$ cat config.mk
export PLATFORM = asap7
export DESIGN_NAME = call_request_register
export DESIGN_NICKNAME = d
export VERILOG_FILES = /design/src/rtl/elevator_pkg.sv /design/src/rtl/button_debouncer.sv /design/src/rtl/call_request_register.sv
export SDC_FILE = /design/constraint.sdc
export NUM_CORES = 1
export LEC_CHECK = 0
export BUFFER_PORTS_ARGS = -buffer_cell BUFx4_ASAP7_75t_R
export CORE_ASPECT_RATIO = 0.75
export CORE_MARGIN = 2.5
export CORE_UTILIZATION = 45
export CORNER = TC
export DETAILED_ROUTE_END_ITERATION = 10
export PLACE_DENSITY = 0.71
export SYNTH_ARGS = -nofsm -noshare
export SYNTH_HDL_FRONTEND = slang
export SYNTH_HIERARCHICAL = 1
export SYNTH_MINIMUM_KEEP_SIZE = 0
export SYNTH_SLANG_ARGS = --single-unit
$ cat constraint.sdc
# times in ps, capacitances in fF
create_clock -name clk -period 330 [get_ports clk]
set_input_delay 66 -clock clk [delete_from_list [all_inputs] [get_ports clk]]
set_output_delay 66 -clock clk [all_outputs]
set_load 5 [all_outputs]
$ cat src/rtl/elevator_pkg.sv
// Shared elevator constants, the pending-request bundle type and a floor decode helper.
// Latency: n/a (declarations only).
// Backpressure: n/a.
package elevator_pkg;

  localparam int         NUM_FLOORS = 5;
  localparam int         FLOOR_W    = 3;
  localparam int         FLOOR_TOP  = NUM_FLOORS - 1;
  localparam logic       DIR_UP     = 1'b1;
  localparam logic       DIR_DOWN   = 1'b0;

  // The three pending-request vectors travel together; bit N = floor N.
  typedef struct packed {
    logic [NUM_FLOORS-1:0] up;
    logic [NUM_FLOORS-1:0] dn;
    logic [NUM_FLOORS-1:0] car;
  } req_vec_t;

  // One-hot decode of a floor number; out-of-range floors decode to all zeros.
  function automatic logic [NUM_FLOORS-1:0] floor_onehot(input logic [FLOOR_W-1:0] f);
    floor_onehot = '0;
    for (int i = 0; i < NUM_FLOORS; i++) begin
      if (f == FLOOR_W'(i)) floor_onehot[i] = 1'b1;
    end
  endfunction

endpackage

$ cat src/rtl/button_debouncer.sv
// Synchronises and debounces one raw push button, emitting a single-cycle press event.
// Latency: raw edge to press_evt = 2 (sync) + DEBOUNCE_CYCLES cycles.
// Backpressure: none; press_evt is a one-cycle pulse that must be consumed immediately.
//
// Ports: clk, rst (sync, active-high), btn_raw (async button), press_evt (1-cycle pulse).
module button_debouncer #(
  parameter int DEBOUNCE_CYCLES = 1000000
) (
  input  logic clk,
  input  logic rst,
  input  logic btn_raw,
  output logic press_evt
);

  localparam int                CNT_W    = $clog2(DEBOUNCE_CYCLES + 1);
  localparam logic [CNT_W-1:0]  CNT_LAST = CNT_W'(DEBOUNCE_CYCLES - 1);

  logic             sync_meta;
  logic             sync_q;
  logic [1:0]       prime;
  logic             armed;
  logic             level;
  logic [CNT_W-1:0] cnt;

  // prime marks when sync_q carries real post-reset data. armed stays low until
  // the button has been seen released after reset, so a button held across a
  // reset never produces an event until it is released and pressed again.
  always_ff @(posedge clk) begin
    if (rst) begin
      sync_meta <= 1'b0;
      sync_q    <= 1'b0;
      prime     <= 2'b00;
      armed     <= 1'b0;
      level     <= 1'b0;
      cnt       <= '0;
      press_evt <= 1'b0;
    end else begin
      sync_meta <= btn_raw;
      sync_q    <= sync_meta;
      prime     <= {prime[0], 1'b1};
      press_evt <= 1'b0;

      if (prime[1] && !sync_q) armed <= 1'b1;

      if (sync_q != level) begin
        // Any cycle where the input agrees with the accepted level restarts the count.
        if (cnt == CNT_LAST) begin
          level     <= sync_q;
          cnt       <= '0;
          press_evt <= sync_q & armed;
        end else begin
          cnt <= cnt + 1'b1;
        end
      end else begin
        cnt <= '0;
      end
    end
  end

endmodule

$ cat src/rtl/call_request_register.sv
// Elevator call register: latches debounced hall/car button presses, clears them on service.
// Latency: press to LED = 2 + DEBOUNCE_CYCLES + 1 cycles; serve to clear = 1 cycle.
// Backpressure: none; every press event and serve pulse is absorbed in the cycle it occurs.
//
// Ports: clk, rst (sync, active-high); floor_N_p hall buttons, direction_N hall direction
// (1=up), floor_N_d car buttons; current_floor/serve_valid/serve_dir from the controller;
// pend_up/pend_down/pend_car request vectors, led_inside_N/led_outside_N lamps, any_pending.
module call_request_register
  import elevator_pkg::*;
#(
  parameter int DEBOUNCE_CYCLES = 1000000
) (
  input  logic                  clk,
  input  logic                  rst,
  input  logic                  floor_0_p,
  input  logic                  floor_1_p,
  input  logic                  floor_2_p,
  input  logic                  floor_3_p,
  input  logic                  floor_4_p,
  input  logic                  direction_1,
  input  logic                  direction_2,
  input  logic                  direction_3,
  input  logic                  floor_0_d,
  input  logic                  floor_1_d,
  input  logic                  floor_2_d,
  input  logic                  floor_3_d,
  input  logic                  floor_4_d,
  input  logic [FLOOR_W-1:0]    current_floor,
  input  logic                  serve_valid,
  input  logic                  serve_dir,
  output logic [NUM_FLOORS-1:0] pend_up,
  output logic [NUM_FLOORS-1:0] pend_down,
  output logic [NUM_FLOORS-1:0] pend_car,
  output logic                  led_inside_0,
  output logic                  led_inside_1,
  output logic                  led_inside_2,
  output logic                  led_inside_3,
  output logic                  led_inside_4,
  output logic                  led_outside_0,
  output logic                  led_outside_1,
  output logic                  led_outside_2,
  output logic                  led_outside_3,
  output logic                  led_outside_4,
  output logic                  any_pending
);

  logic [NUM_FLOORS-1:0] hall_raw;
  logic [NUM_FLOORS-1:0] car_raw;
  logic [NUM_FLOORS-1:0] hall_evt;
  logic [NUM_FLOORS-1:0] car_evt;

  assign hall_raw = {floor_4_p, floor_3_p, floor_2_p, floor_1_p, floor_0_p};
  assign car_raw  = {floor_4_d, floor_3_d, floor_2_d, floor_1_d, floor_0_d};

  for (genvar g = 0; g < NUM_FLOORS; g++) begin : g_btn
    button_debouncer #(
      .DEBOUNCE_CYCLES(DEBOUNCE_CYCLES)
    ) u_hall (
      .clk       (clk),
      .rst       (rst),
      .btn_raw   (hall_raw[g]),
      .press_evt (hall_evt[g])
    );

    button_debouncer #(
      .DEBOUNCE_CYCLES(DEBOUNCE_CYCLES)
    ) u_car (
      .clk       (clk),
      .rst       (rst),
      .btn_raw   (car_raw[g]),
      .press_evt (car_evt[g])
    );
  end

  // Direction selects are async too. Their synchronised value is sampled only
  // in the press-event cycle, so later changes never touch a stored request.
  logic [3:1] dir_meta;
  logic [3:1] dir_sync;

  always_ff @(posedge clk) begin
    if (rst) begin
      dir_meta <= '0;
      dir_sync <= '0;
    end else begin
      dir_meta <= {direction_3, direction_2, direction_1};
      dir_sync <= dir_meta;
    end
  end

  req_vec_t              pend_q;
  req_vec_t              pend_nxt;
  req_vec_t              set_v;
  req_vec_t              clr_v;
  logic [NUM_FLOORS-1:0] serve_oh;
  logic                  serve_hit;
  logic                  end_floor;

  always_comb begin
    set_v     = '0;
    clr_v     = '0;
    serve_oh  = '0;
    serve_hit = serve_valid && (current_floor <= FLOOR_W'(FLOOR_TOP));
    end_floor = (current_floor == '0) || (current_floor == FLOOR_W'(FLOOR_TOP));

    // Terminal floors have one possible hall direction each.
    set_v.car          = car_evt;
    set_v.up[0]        = hall_evt[0];
    set_v.dn[FLOOR_TOP] = hall_evt[FLOOR_TOP];
    for (int i = 1; i < FLOOR_TOP; i++) begin
      set_v.up[i] = hall_evt[i] & (dir_sync[i] == DIR_UP);
      set_v.dn[i] = hall_evt[i] & (dir_sync[i] == DIR_DOWN);
    end

    if (serve_hit) serve_oh = floor_onehot(current_floor);
    clr_v.car = serve_oh;
    if (serve_dir == DIR_UP || end_floor)   clr_v.up = serve_oh;
    if (serve_dir == DIR_DOWN || end_floor) clr_v.dn = serve_oh;

    // Clear wins over a coincident set: the doors are already open at that floor.
    pend_nxt = (pend_q | set_v) & ~clr_v;
  end

  always_ff @(posedge clk) begin
    if (rst) begin
      pend_q      <= '0;
      any_pending <= 1'b0;
    end else begin
      pend_q      <= pend_nxt;
      any_pending <= |pend_nxt;
    end
  end

  assign pend_up   = pend_q.up;
  assign pend_down = pend_q.dn;
  assign pend_car  = pend_q.car;

  assign led_inside_0  = pend_q.car[0];
  assign led_inside_1  = pend_q.car[1];
  assign led_inside_2  = pend_q.car[2];
  assign led_inside_3  = pend_q.car[3];
  assign led_inside_4  = pend_q.car[4];

  assign led_outside_0 = pend_q.up[0] | pend_q.dn[0];
  assign led_outside_1 = pend_q.up[1] | pend_q.dn[1];
  assign led_outside_2 = pend_q.up[2] | pend_q.dn[2];
  assign led_outside_3 = pend_q.up[3] | pend_q.dn[3];
  assign led_outside_4 = pend_q.up[4] | pend_q.dn[4];

endmodule

Yosys cells after proc, flatten, opt, wreduce, memory -nomap -nowiden
Index checks and enable logic that the tools add are counted.
{"block": "totals", "ff_bits": 292, "input_bits": 20, "output_inout_bits": 26, "word_cells": 243}
{"block": "classes", "n_addsub": 10, "magnitude_cmp": 1, "n_eq_ne": 24, "n_mux": 18, "bitwise_logic": 48, "n_reduce_logical": 56}
{"op": "$add 20x1->20 const B", "n": 10}
{"op": "$eq 20x20->1 const B", "n": 10}
{"op": "$reduce_or 3->1", "n": 20}
{"op": "$not 1->1", "n": 24}
{"op": "$reduce_and 2->1", "n": 10}
{"op": "$and 1x1->1", "n": 16}
{"op": "$and 15x15->15", "n": 1}
{"op": "$mux 1", "n": 15}
{"op": "$mux 5", "n": 3}
{"op": "$not 15->15", "n": 1}
{"op": "$or 15x14->15", "n": 1}
{"op": "$reduce_or 15->1", "n": 1}
{"op": "$logic_and 1x1->1", "n": 11}
{"op": "$logic_not 1->1", "n": 10}
{"op": "$ne 1x1->1", "n": 10}
{"op": "$eq 3x2->1 const B", "n": 2}
{"op": "$or 1x1->1", "n": 5}
{"op": "$eq 3x1->1 const B", "n": 1}
{"op": "$eq 3x3->1 const B", "n": 1}
{"op": "$le 3x3->1 const B", "n": 1}
{"op": "$logic_not 3->1", "n": 1}
{"op": "$logic_or 1x1->1", "n": 3}

Logic depth before layout (Yosys ltp)
Gate-level depths: netlist of run 1.
{"block": "depth", "depth_word": 7, "mapped_depth": 6, "depth_no_buf": 6}

Hierarchy
The synthesis of run 1 kept the hierarchy.
{"mod": "button_debouncer at g_btn[0].u_car ...", "n_inst": 9, "cells_per_inst": 114, "area_each_um2": 16.344, "seq_area_each_um2": 7.873}
{"mod": "button_debouncer at g_btn[4].u_hall", "n_inst": 1, "cells_per_inst": 120, "area_each_um2": 17.540, "seq_area_each_um2": 7.873}
{"mod": "call_request_register", "n_inst": 1, "cells_per_inst": 122, "area_each_um2": 14.172, "seq_area_each_um2": 6.415}

Worst setup path before layout of run 1
No wires, ideal clock.
{"block": "synth_path", "path_kind": "reg-to-reg", "startpoint": "reg g_btn[0].u_car.cnt[0]", "endpoint": "reg g_btn[0].u_car.cnt[16]", "setup_time_ps": 20.1, "t_arrival_ps": 245.2, "required_time_ps": 309.9, "path_slack_ps": 64.7, "path_stages_with_launch": 7, "path_buffers": 2, "synth_period_minus_slack_ps": 265.3, "cell_sequence": "DFFHQNx1 -> OR5x1 -> BUFx6f -> OR4x1 -> BUFx6f -> OAI21x1 -> AND3x2"}
{"block": "synth_between", "elab_chain_cells": 2, "word_cells_on_any_way": 3, "cone_classes": "add/sub (1); eq/ne (1); reduce/logical (1)"}
{"item": "start: declaration", "line_no": "button_debouncer.sv:23", "text": "logic [CNT_W-1:0] cnt;"}
{"item": "start signal: assignment", "line_no": "button_debouncer.sv:52", "text": "cnt <= cnt + 1'b1;"}
{"item": "branches (longest 2 deep; another with $add 20x1->20)"}
Several ways; the timed one is not identified.
A chain may end at the register's enable or synchronous reset.

Final worst setup path of run 1
{"block": "layout_path", "startpoint": "reg g_btn[2].u_car.cnt[2]", "endpoint": "reg g_btn[2].u_car.cnt[14]"}
{"block": "layout_between", "elab_chain_cells": 2, "word_cells_on_any_way": 3, "cone_classes": "add/sub (1); eq/ne (1); reduce/logical (1)"}
{"item": "start: declaration", "line_no": "button_debouncer.sv:23"}
{"item": "start signal: assignment", "line_no": "button_debouncer.sv:52"}
{"item": "branches (longest 2 deep; another with $add 20x1->20)"}
Several ways; the timed one is not identified.

==> results of run 1 <==
[cells by family (layout without fill, tap and decap cells)]
family	after synthesis	after routing	synth area share (%)
xor gates and xnor gates	39	39	3.50
DFF	292	292	47.6
and+or+nand+nor	635	635	33.5
AOI/OAI and AO/OA	148	148	10.1
buffers and inverters	154	210	5.32
[layout make-up]
cell class | instances | area (um^2) | share of cell area, %
clock inverter | 7 | 0.569 | 0.298
sequential | 292 | 85.1 | 44.7
clock buffer | 21 | 5.48 | 2.88
multi-input combinational | 822 | 84.1 | 44.2
inverter | 116 | 5.07 | 2.66
tap | 126 | 3.67 | 1.93
timing repair buffer | 66 | 6.43 | 3.37
[synthesized netlist by cell type (all sizes together)]
| library cell | number |
|---|---|
| DFFHQN | 292 |
| AND3 | 134 |
| NAND2 | 124 |
| INV | 116 |
| OR3 | 80 |
| OR4 | 69 |
| AND2 | 65 |
| OAI21 | 62 |
| OR2 | 62 |
| NOR2 | 44 |
| OA211 | 44 |
| XOR2 | 39 |
| BUF | 38 |
| OR5 | 24 |
| NOR3 | 19 |
| OA21 | 16 |
| AND5 | 12 |
| OA31 | 11 |
| AO21 | 7 |
| AO32 | 5 |
| AND4 | 2 |
| AO221 | 1 |
| AOI21 | 1 |
| AOI22 | 1 |
[power groups by stage]
stage,registers (mW),logic (mW),clock network (mW)
3_5_place_dp,1.10,0.0467,0
6_report,1.06,0.0465,0.712
2_1_floorplan,1.10,0.0315,0
4_1_cts,1.06,0.0469,0.726
3_3_place_gp,1.10,0.0464,0
5_1_grt,1.06,0.0494,0.753
[stage by stage]
step	worst slack, ps	instances	hold WS, ps
2_1_floorplan	64.7	1268	47.7
3_3_place_gp	22.6	1422	48.6
3_5_place_dp	18.2	1422	48.9
4_1_cts	19.0	1450	4.59
5_1_grt	5.17	1450	2.89
6_report	18.6	1450	7.93
[per-layer routing]
layer | wire [um] | vias to the layer above | part of all wire (%) | global-route usage, %
M1 | - | 4449 | - | -
M2 | 1270 | 5651 | 47 | 13.3
M3 | 1150 | 366 | 43 | 8.65
M4 | 188 | 56 | 7.0 | 1.44
M5 | 69 | 0 | 2.6 | 0.943
M6 | 0 | 0 | 0 | 0
M7 | 0 | - | 0 | 0
[final timing paths]
| kind | startpoint | endpoint | cells past startpoint | slack (ps) |
|---|---|---|---|---|
| worst max-delay path | g_btn[2].u_car/cnt[2]$_SDFF_PP0_ | g_btn[2].u_car/cnt[14]$_SDFF_PP0_ | 4 | 19 |
| worst min-delay path | direction_2 | dir_meta[2]$_SDFF_PP0_ | 2 | 8 |
| worst max register to register | g_btn[2].u_car/cnt[2]$_SDFF_PP0_ | g_btn[2].u_car/cnt[14]$_SDFF_PP0_ | 4 | 19 |
| worst min register to register | g_btn[4].u_hall/sync_meta$_SDFF_PP0_ | g_btn[4].u_hall/sync_q$_SDFF_PP0_ | 1 | 41 |
[sequential cells by signal, summed over array words and instances, names as in the netlist]
| signal | count |
|---|---|
| g_btn.u_hall/prime | 10 |
| g_btn.u_car/sync_q | 5 |
| g_btn.u_hall/sync_q | 5 |
| pend_down | 5 |
| g_btn.u_car/prime | 10 |
| g_btn.u_car/armed | 5 |
| g_btn.u_hall/press_evt | 5 |
| g_btn.u_hall/cnt | 100 |
| pend_up | 5 |
| any_pending | 1 |
| dir_sync | 3 |
| g_btn.u_car/level | 5 |
| g_btn.u_hall/armed | 5 |
| dir_meta | 3 |
| pend_car | 5 |
| g_btn.u_hall/sync_meta | 5 |
| g_btn.u_car/cnt | 100 |
| g_btn.u_car/sync_meta | 5 |
| g_btn.u_car/press_evt | 5 |
| g_btn.u_hall/level | 5 |
[worst reg2reg max path, stage delays in order, from the launching register on]
cell      delay (ps)
DFFHQNx1          61
OR5x1             77
OR4x1             86
XOR2x2            53
AND2x2            20
[layout by cell type, fill, tap and decap left out, types with 21 or more instances in the layout]
cell type,instances
DFFHQNx1,292
BUFx4,45
NOR2x1,43
AND2x2,61
OAI21x1,62
OA211x2,44
AND3x2,24
BUFx3,21
INVx1,116
OR5x1,24
OR4x1,66
NAND2x1,124
AND3x1,110
XOR2x2,39
OR3x1,79
OR2x2,59
==> results.tsv, run 1 <==
metric	value	unit
synth.top_cell.area_share	47.6	%
clkPwrFrac	39.1	%
max_freq	3.21	GHz
critPathArrivalTime	382	ps
clk_latency	86	ps
clock_sinks	292	
fin_crit_sh	94.4	%
utilization	48.8	%
p_total	1.82	mW
grt_first_pass_wirelength	4410	um
end_kind	flop	
syn-cell-area	179	um^2
antenna_cells	0	
finalSetupTns	0	ps
slew_headroom	66.9	%
setup_viol	0	
yosysTopAreaCell	DFFHQNx1	
dr.pass1.iters	4	
postCtsSetupBuffers	0	
gr-total-overflow	0	
wl_per_cell	1.84	um
design.die.area	624	um^2
dr.first_iter.drc_count	327	
max-vdd-ir-drop	4.38	mV
netSwitchingFraction	21.2	%
fin_skew	8.87	ps
crit_family	simple AND/OR/NAND/NOR gates	
path_class	flop to flop	
rows	63	
synth_seq_cells	292	
powerDensity	9560	nW/um^2
synthCells	1268	
routabilityCongestion	0.524	
die_h	22.3	um
vias_per_cell	7.26	
start_util	45.8	%
totalWireLength	2670	um
yosysWarnings	42	
seq_area_frac_synth	47.6	%
postRouteAntennaNets	0	
status	finished, final reports clean	
synth.net_count	1288	
worstPathMaxFanout	12	
internal_power	1.43	mW
clockBufferDepth	3	
numCtsBuffers	16	
worstMarginPinSlew	106	ps
maxCapViolations	0	
finalHoldViolations	0	
io_buffers	45	
cts_max_level	1	
grt_pass1_vias	9522	
cp.required	400	ps
drive_above_1_share	27.3	%
synth_cell_types	34	
p_switching	386	uW
grt_setup_unrepaired	no	
cp_slowest_stage_delay	85	ps
final_max_slew_viol_count	0	
dp_hpwl	1940	um
hold_path_class	input pin to flop	
cts_hold_buf	0	
seqPwrFrac	58.3	%
clk_pin_slew	17	ps
slowest_stage	OR4x1	
cts-resized-gates	0	
grt_max_degree	31	
crit_path_cell_trace	OR5x1 > OR4x1 > XOR2x2 > AND2x2	
p_leak	175	nW
cp-start-kind	flop	
fin_crit	311	ps
clock-root-buffer	BUFx8	
fp.dieW	28.0	um
combPwrFrac	2.6	%
vias	10500	
fp.coreArea	390	um^2
ios	46	
worst-path-buf-inv	0	
avgSynthCellArea	0.141	um^2
place_area	184	um^2
fillCellCount	1876	
synth_area_leaders	DFFHQNx1 (48%), NAND2x1 (6.1%), AND3x1 (5.4%)	
fin_nets	1334	
cts_tree	done	
syn2layout_area_growth	6.55	%
fin_area	191	um^2
grt_usage	4.99	%
route.detailed.drc	0	
Power figures use the tool's default switching activity.
==> run 2, diff against run 1 <==
--- a/config.mk
+++ b/config.mk
@@ -6,12 +6,14 @@
 export NUM_CORES = 1
 export LEC_CHECK = 0
 export BUFFER_PORTS_ARGS = -buffer_cell BUFx4_ASAP7_75t_R
+export CELL_PAD_IN_SITES_DETAIL_PLACEMENT = 1
+export CELL_PAD_IN_SITES_GLOBAL_PLACEMENT = 2
 export CORE_ASPECT_RATIO = 0.75
 export CORE_MARGIN = 2.5
-export CORE_UTILIZATION = 45
+export CORE_UTILIZATION = 43
 export CORNER = TC
 export DETAILED_ROUTE_END_ITERATION = 10
-export PLACE_DENSITY = 0.71
+export PLACE_DENSITY = 0.9
 export SYNTH_ARGS = -nofsm -noshare
 export SYNTH_HDL_FRONTEND = slang
 export SYNTH_HIERARCHICAL = 1
==> results.tsv, run 2 (same netlist as run 1, synthesis figures left out) <==
metric	value	unit
cp_slowest_stage_delay	77	ps
postRouteAntennaNets	0	
wl_m2	1390	um
slowest_stage	OR5x1	
route.detailed.drc	0	
status	finished, final reports clean	
start_util	44.1	%
grt_pass1_vias	10400	
postCtsSetupBuffers	0	
hp-start	floor_4_d	
cp-start-kind	flop	
top_layer_used	M5	
slew_headroom	66.6	%
vias_per_cell	7.33	
cts-resized-gates	0	
fin_nets	1354	
final_max_slew_viol_count	0	
hold_path_class	input pin to flop	
design.die.area	647	um^2
fin_crit	311	ps
powerDensity	9640	nW/um^2
fp.dieW	28.5	um
dr_wl_m4	135	um
dr.pass1.iters	4	
grt_first_pass_wirelength	4840	um
fin_crit_sh	94.2	%
setup_viol	0	
final_cell_mix	DFFHQNx1 (292), NAND2x1 (124), INVx1 (116)	
cts_max_level	1	
grt_usage	5.40	%
maxCapViolations	0	
cp.required	406	ps
rows	64	
final_common_cell	DFFHQNx1	
clk_latency	87	ps
rr_endpoint	g_btn[2].u_car/cnt[17]$_SDFF_PP0_	
top_regs	g_btn.u_car/cnt: 100 flops, g_btn.u_hall/cnt: 100 flops	
path_class	flop to flop	
p_leak	179	nW
io_buffers	45	
fin_area	193	um^2
numCtsBuffers	17	
grt_max_degree	31	
max_freq	3.22	GHz
fp.coreArea	406	um^2
gr-total-overflow	0	
r2r_start	g_btn[2].u_car/cnt[2]$_SDFF_PP0_	
dp_hpwl	2120	um
die_h	22.7	um
critPathArrivalTime	386	ps
crit_family	simple AND/OR/NAND/NOR gates	
clock_sinks	292	
finalSetupTns	0	ps
cts_tree	done	
r2r_slack	19	ps
cts_hold_buf	0	
hold_ws	7.50	ps
ios	46	
place_area	186	um^2
clock-root-buffer	BUFx8	
end_kind	flop	
r2r_cells	5	
worstPathMaxFanout	10	
fillCellCount	2449	
worst-path-buf-inv	1	
p_total	1.86	mW
worstMarginPinSlew	107	ps
finalHoldViolations	0	
drive_above_1_share	28.2	%
clk_pin_slew	18	ps
cp.depth	5	
clockBufferDepth	3	
vias	10800	
wl_per_cell	2.00	um
totalWireLength	2940	um
syn2layout_area_growth	7.83	%
dr.first_iter.drc_count	222	
fin_skew	8.15	ps
grt_setup_unrepaired	no	
crit_path_cell_trace	OR5x1 > OR4x1 > BUFx6f > OR2x2 > OA211x2	
max-vdd-ir-drop	3.63	mV
routabilityCongestion	0.525	
min_to	g_btn[4].u_car/sync_meta$_SDFF_PP0_	
wl_m3	1330	um
holdPathStages	2	
antenna_cells	0	
## run 2: cell types whose count changed in the layout (fill, tap and decap cells not counted), sizes merged
| cell | previous run | this run |
|---|---|---|
| INV | 123 | 118 |
| CKINVDC | 0 | 1 |
| BUF | 87 | 109 |
## run 2: cell type report
cell class	instances	area (um^2)	share of cell area, %
Timing Repair Buffer	85	8.18	4.24
Clock buffer	24	6.01	3.12
Multi-Input combinational cell	822	84.1	43.6
Inverter	116	5.07	2.63
Tap cell	128	3.73	1.94
Sequential cell	292	85.1	44.2
Clock inverter	3	0.525	0.272
## run 2: per-layer routing
layer / track usage, % / up-vias
M5: 1.13 / 0
M3: 10.3 / 259
M1: - / 4487
M6: 0 / 0
M2: 13.5 / 5952
M4: 1.21 / 70
M7: 0 / -
## run 2: power breakdown
part	switching (mW)	internal, mW
Combinational	0.0255	0.0245
Clock	0.360	0.384
Sequential	0.00599	1.06
Total	0.391	1.47
## run 2: worst max path at each step
stage	start	end	slack, ps
floorplan	g_btn[0].u_car/cnt[0]$_SDFF_PP0_	g_btn[0].u_car/cnt[16]$_SDFF_PP0_	65
global route	g_btn[2].u_car/cnt[2]$_SDFF_PP0_	g_btn[2].u_car/cnt[17]$_SDFF_PP0_	13
finish	g_btn[2].u_car/cnt[2]$_SDFF_PP0_	g_btn[2].u_car/cnt[17]$_SDFF_PP0_	19
global placement	g_btn[1].u_car/cnt[1]$_SDFF_PP0_	g_btn[1].u_car/cnt[14]$_SDFF_PP0_	21
CTS	g_btn[2].u_car/cnt[2]$_SDFF_PP0_	g_btn[2].u_car/cnt[17]$_SDFF_PP0_	19
detailed placement	g_btn[1].u_car/cnt[1]$_SDFF_PP0_	g_btn[1].u_car/cnt[14]$_SDFF_PP0_	17
## run 2: per-stage QoR
| stage | std cells | setup WS (ps) | util (%) |
|---|---|---|---|
| finish | 1470 | 19.2 | 47.5 |
| global route | 1470 | 12.7 | 47.5 |
| CTS | 1468 | 19.0 | 47.5 |
| detailed placement | 1441 | 17.4 | 45.9 |
| global placement | 1441 | 21.0 | 45.9 |
| floorplan | 1268 | 64.7 | - |
## run 2: worst register-to-register path, delay by kind of cell, from the launching register on
family / cells / stage delay, ps
simple gates: 3 / 172
buf+inv: 1 / 32
flops: 1 / 63
compound gates: 1 / 34
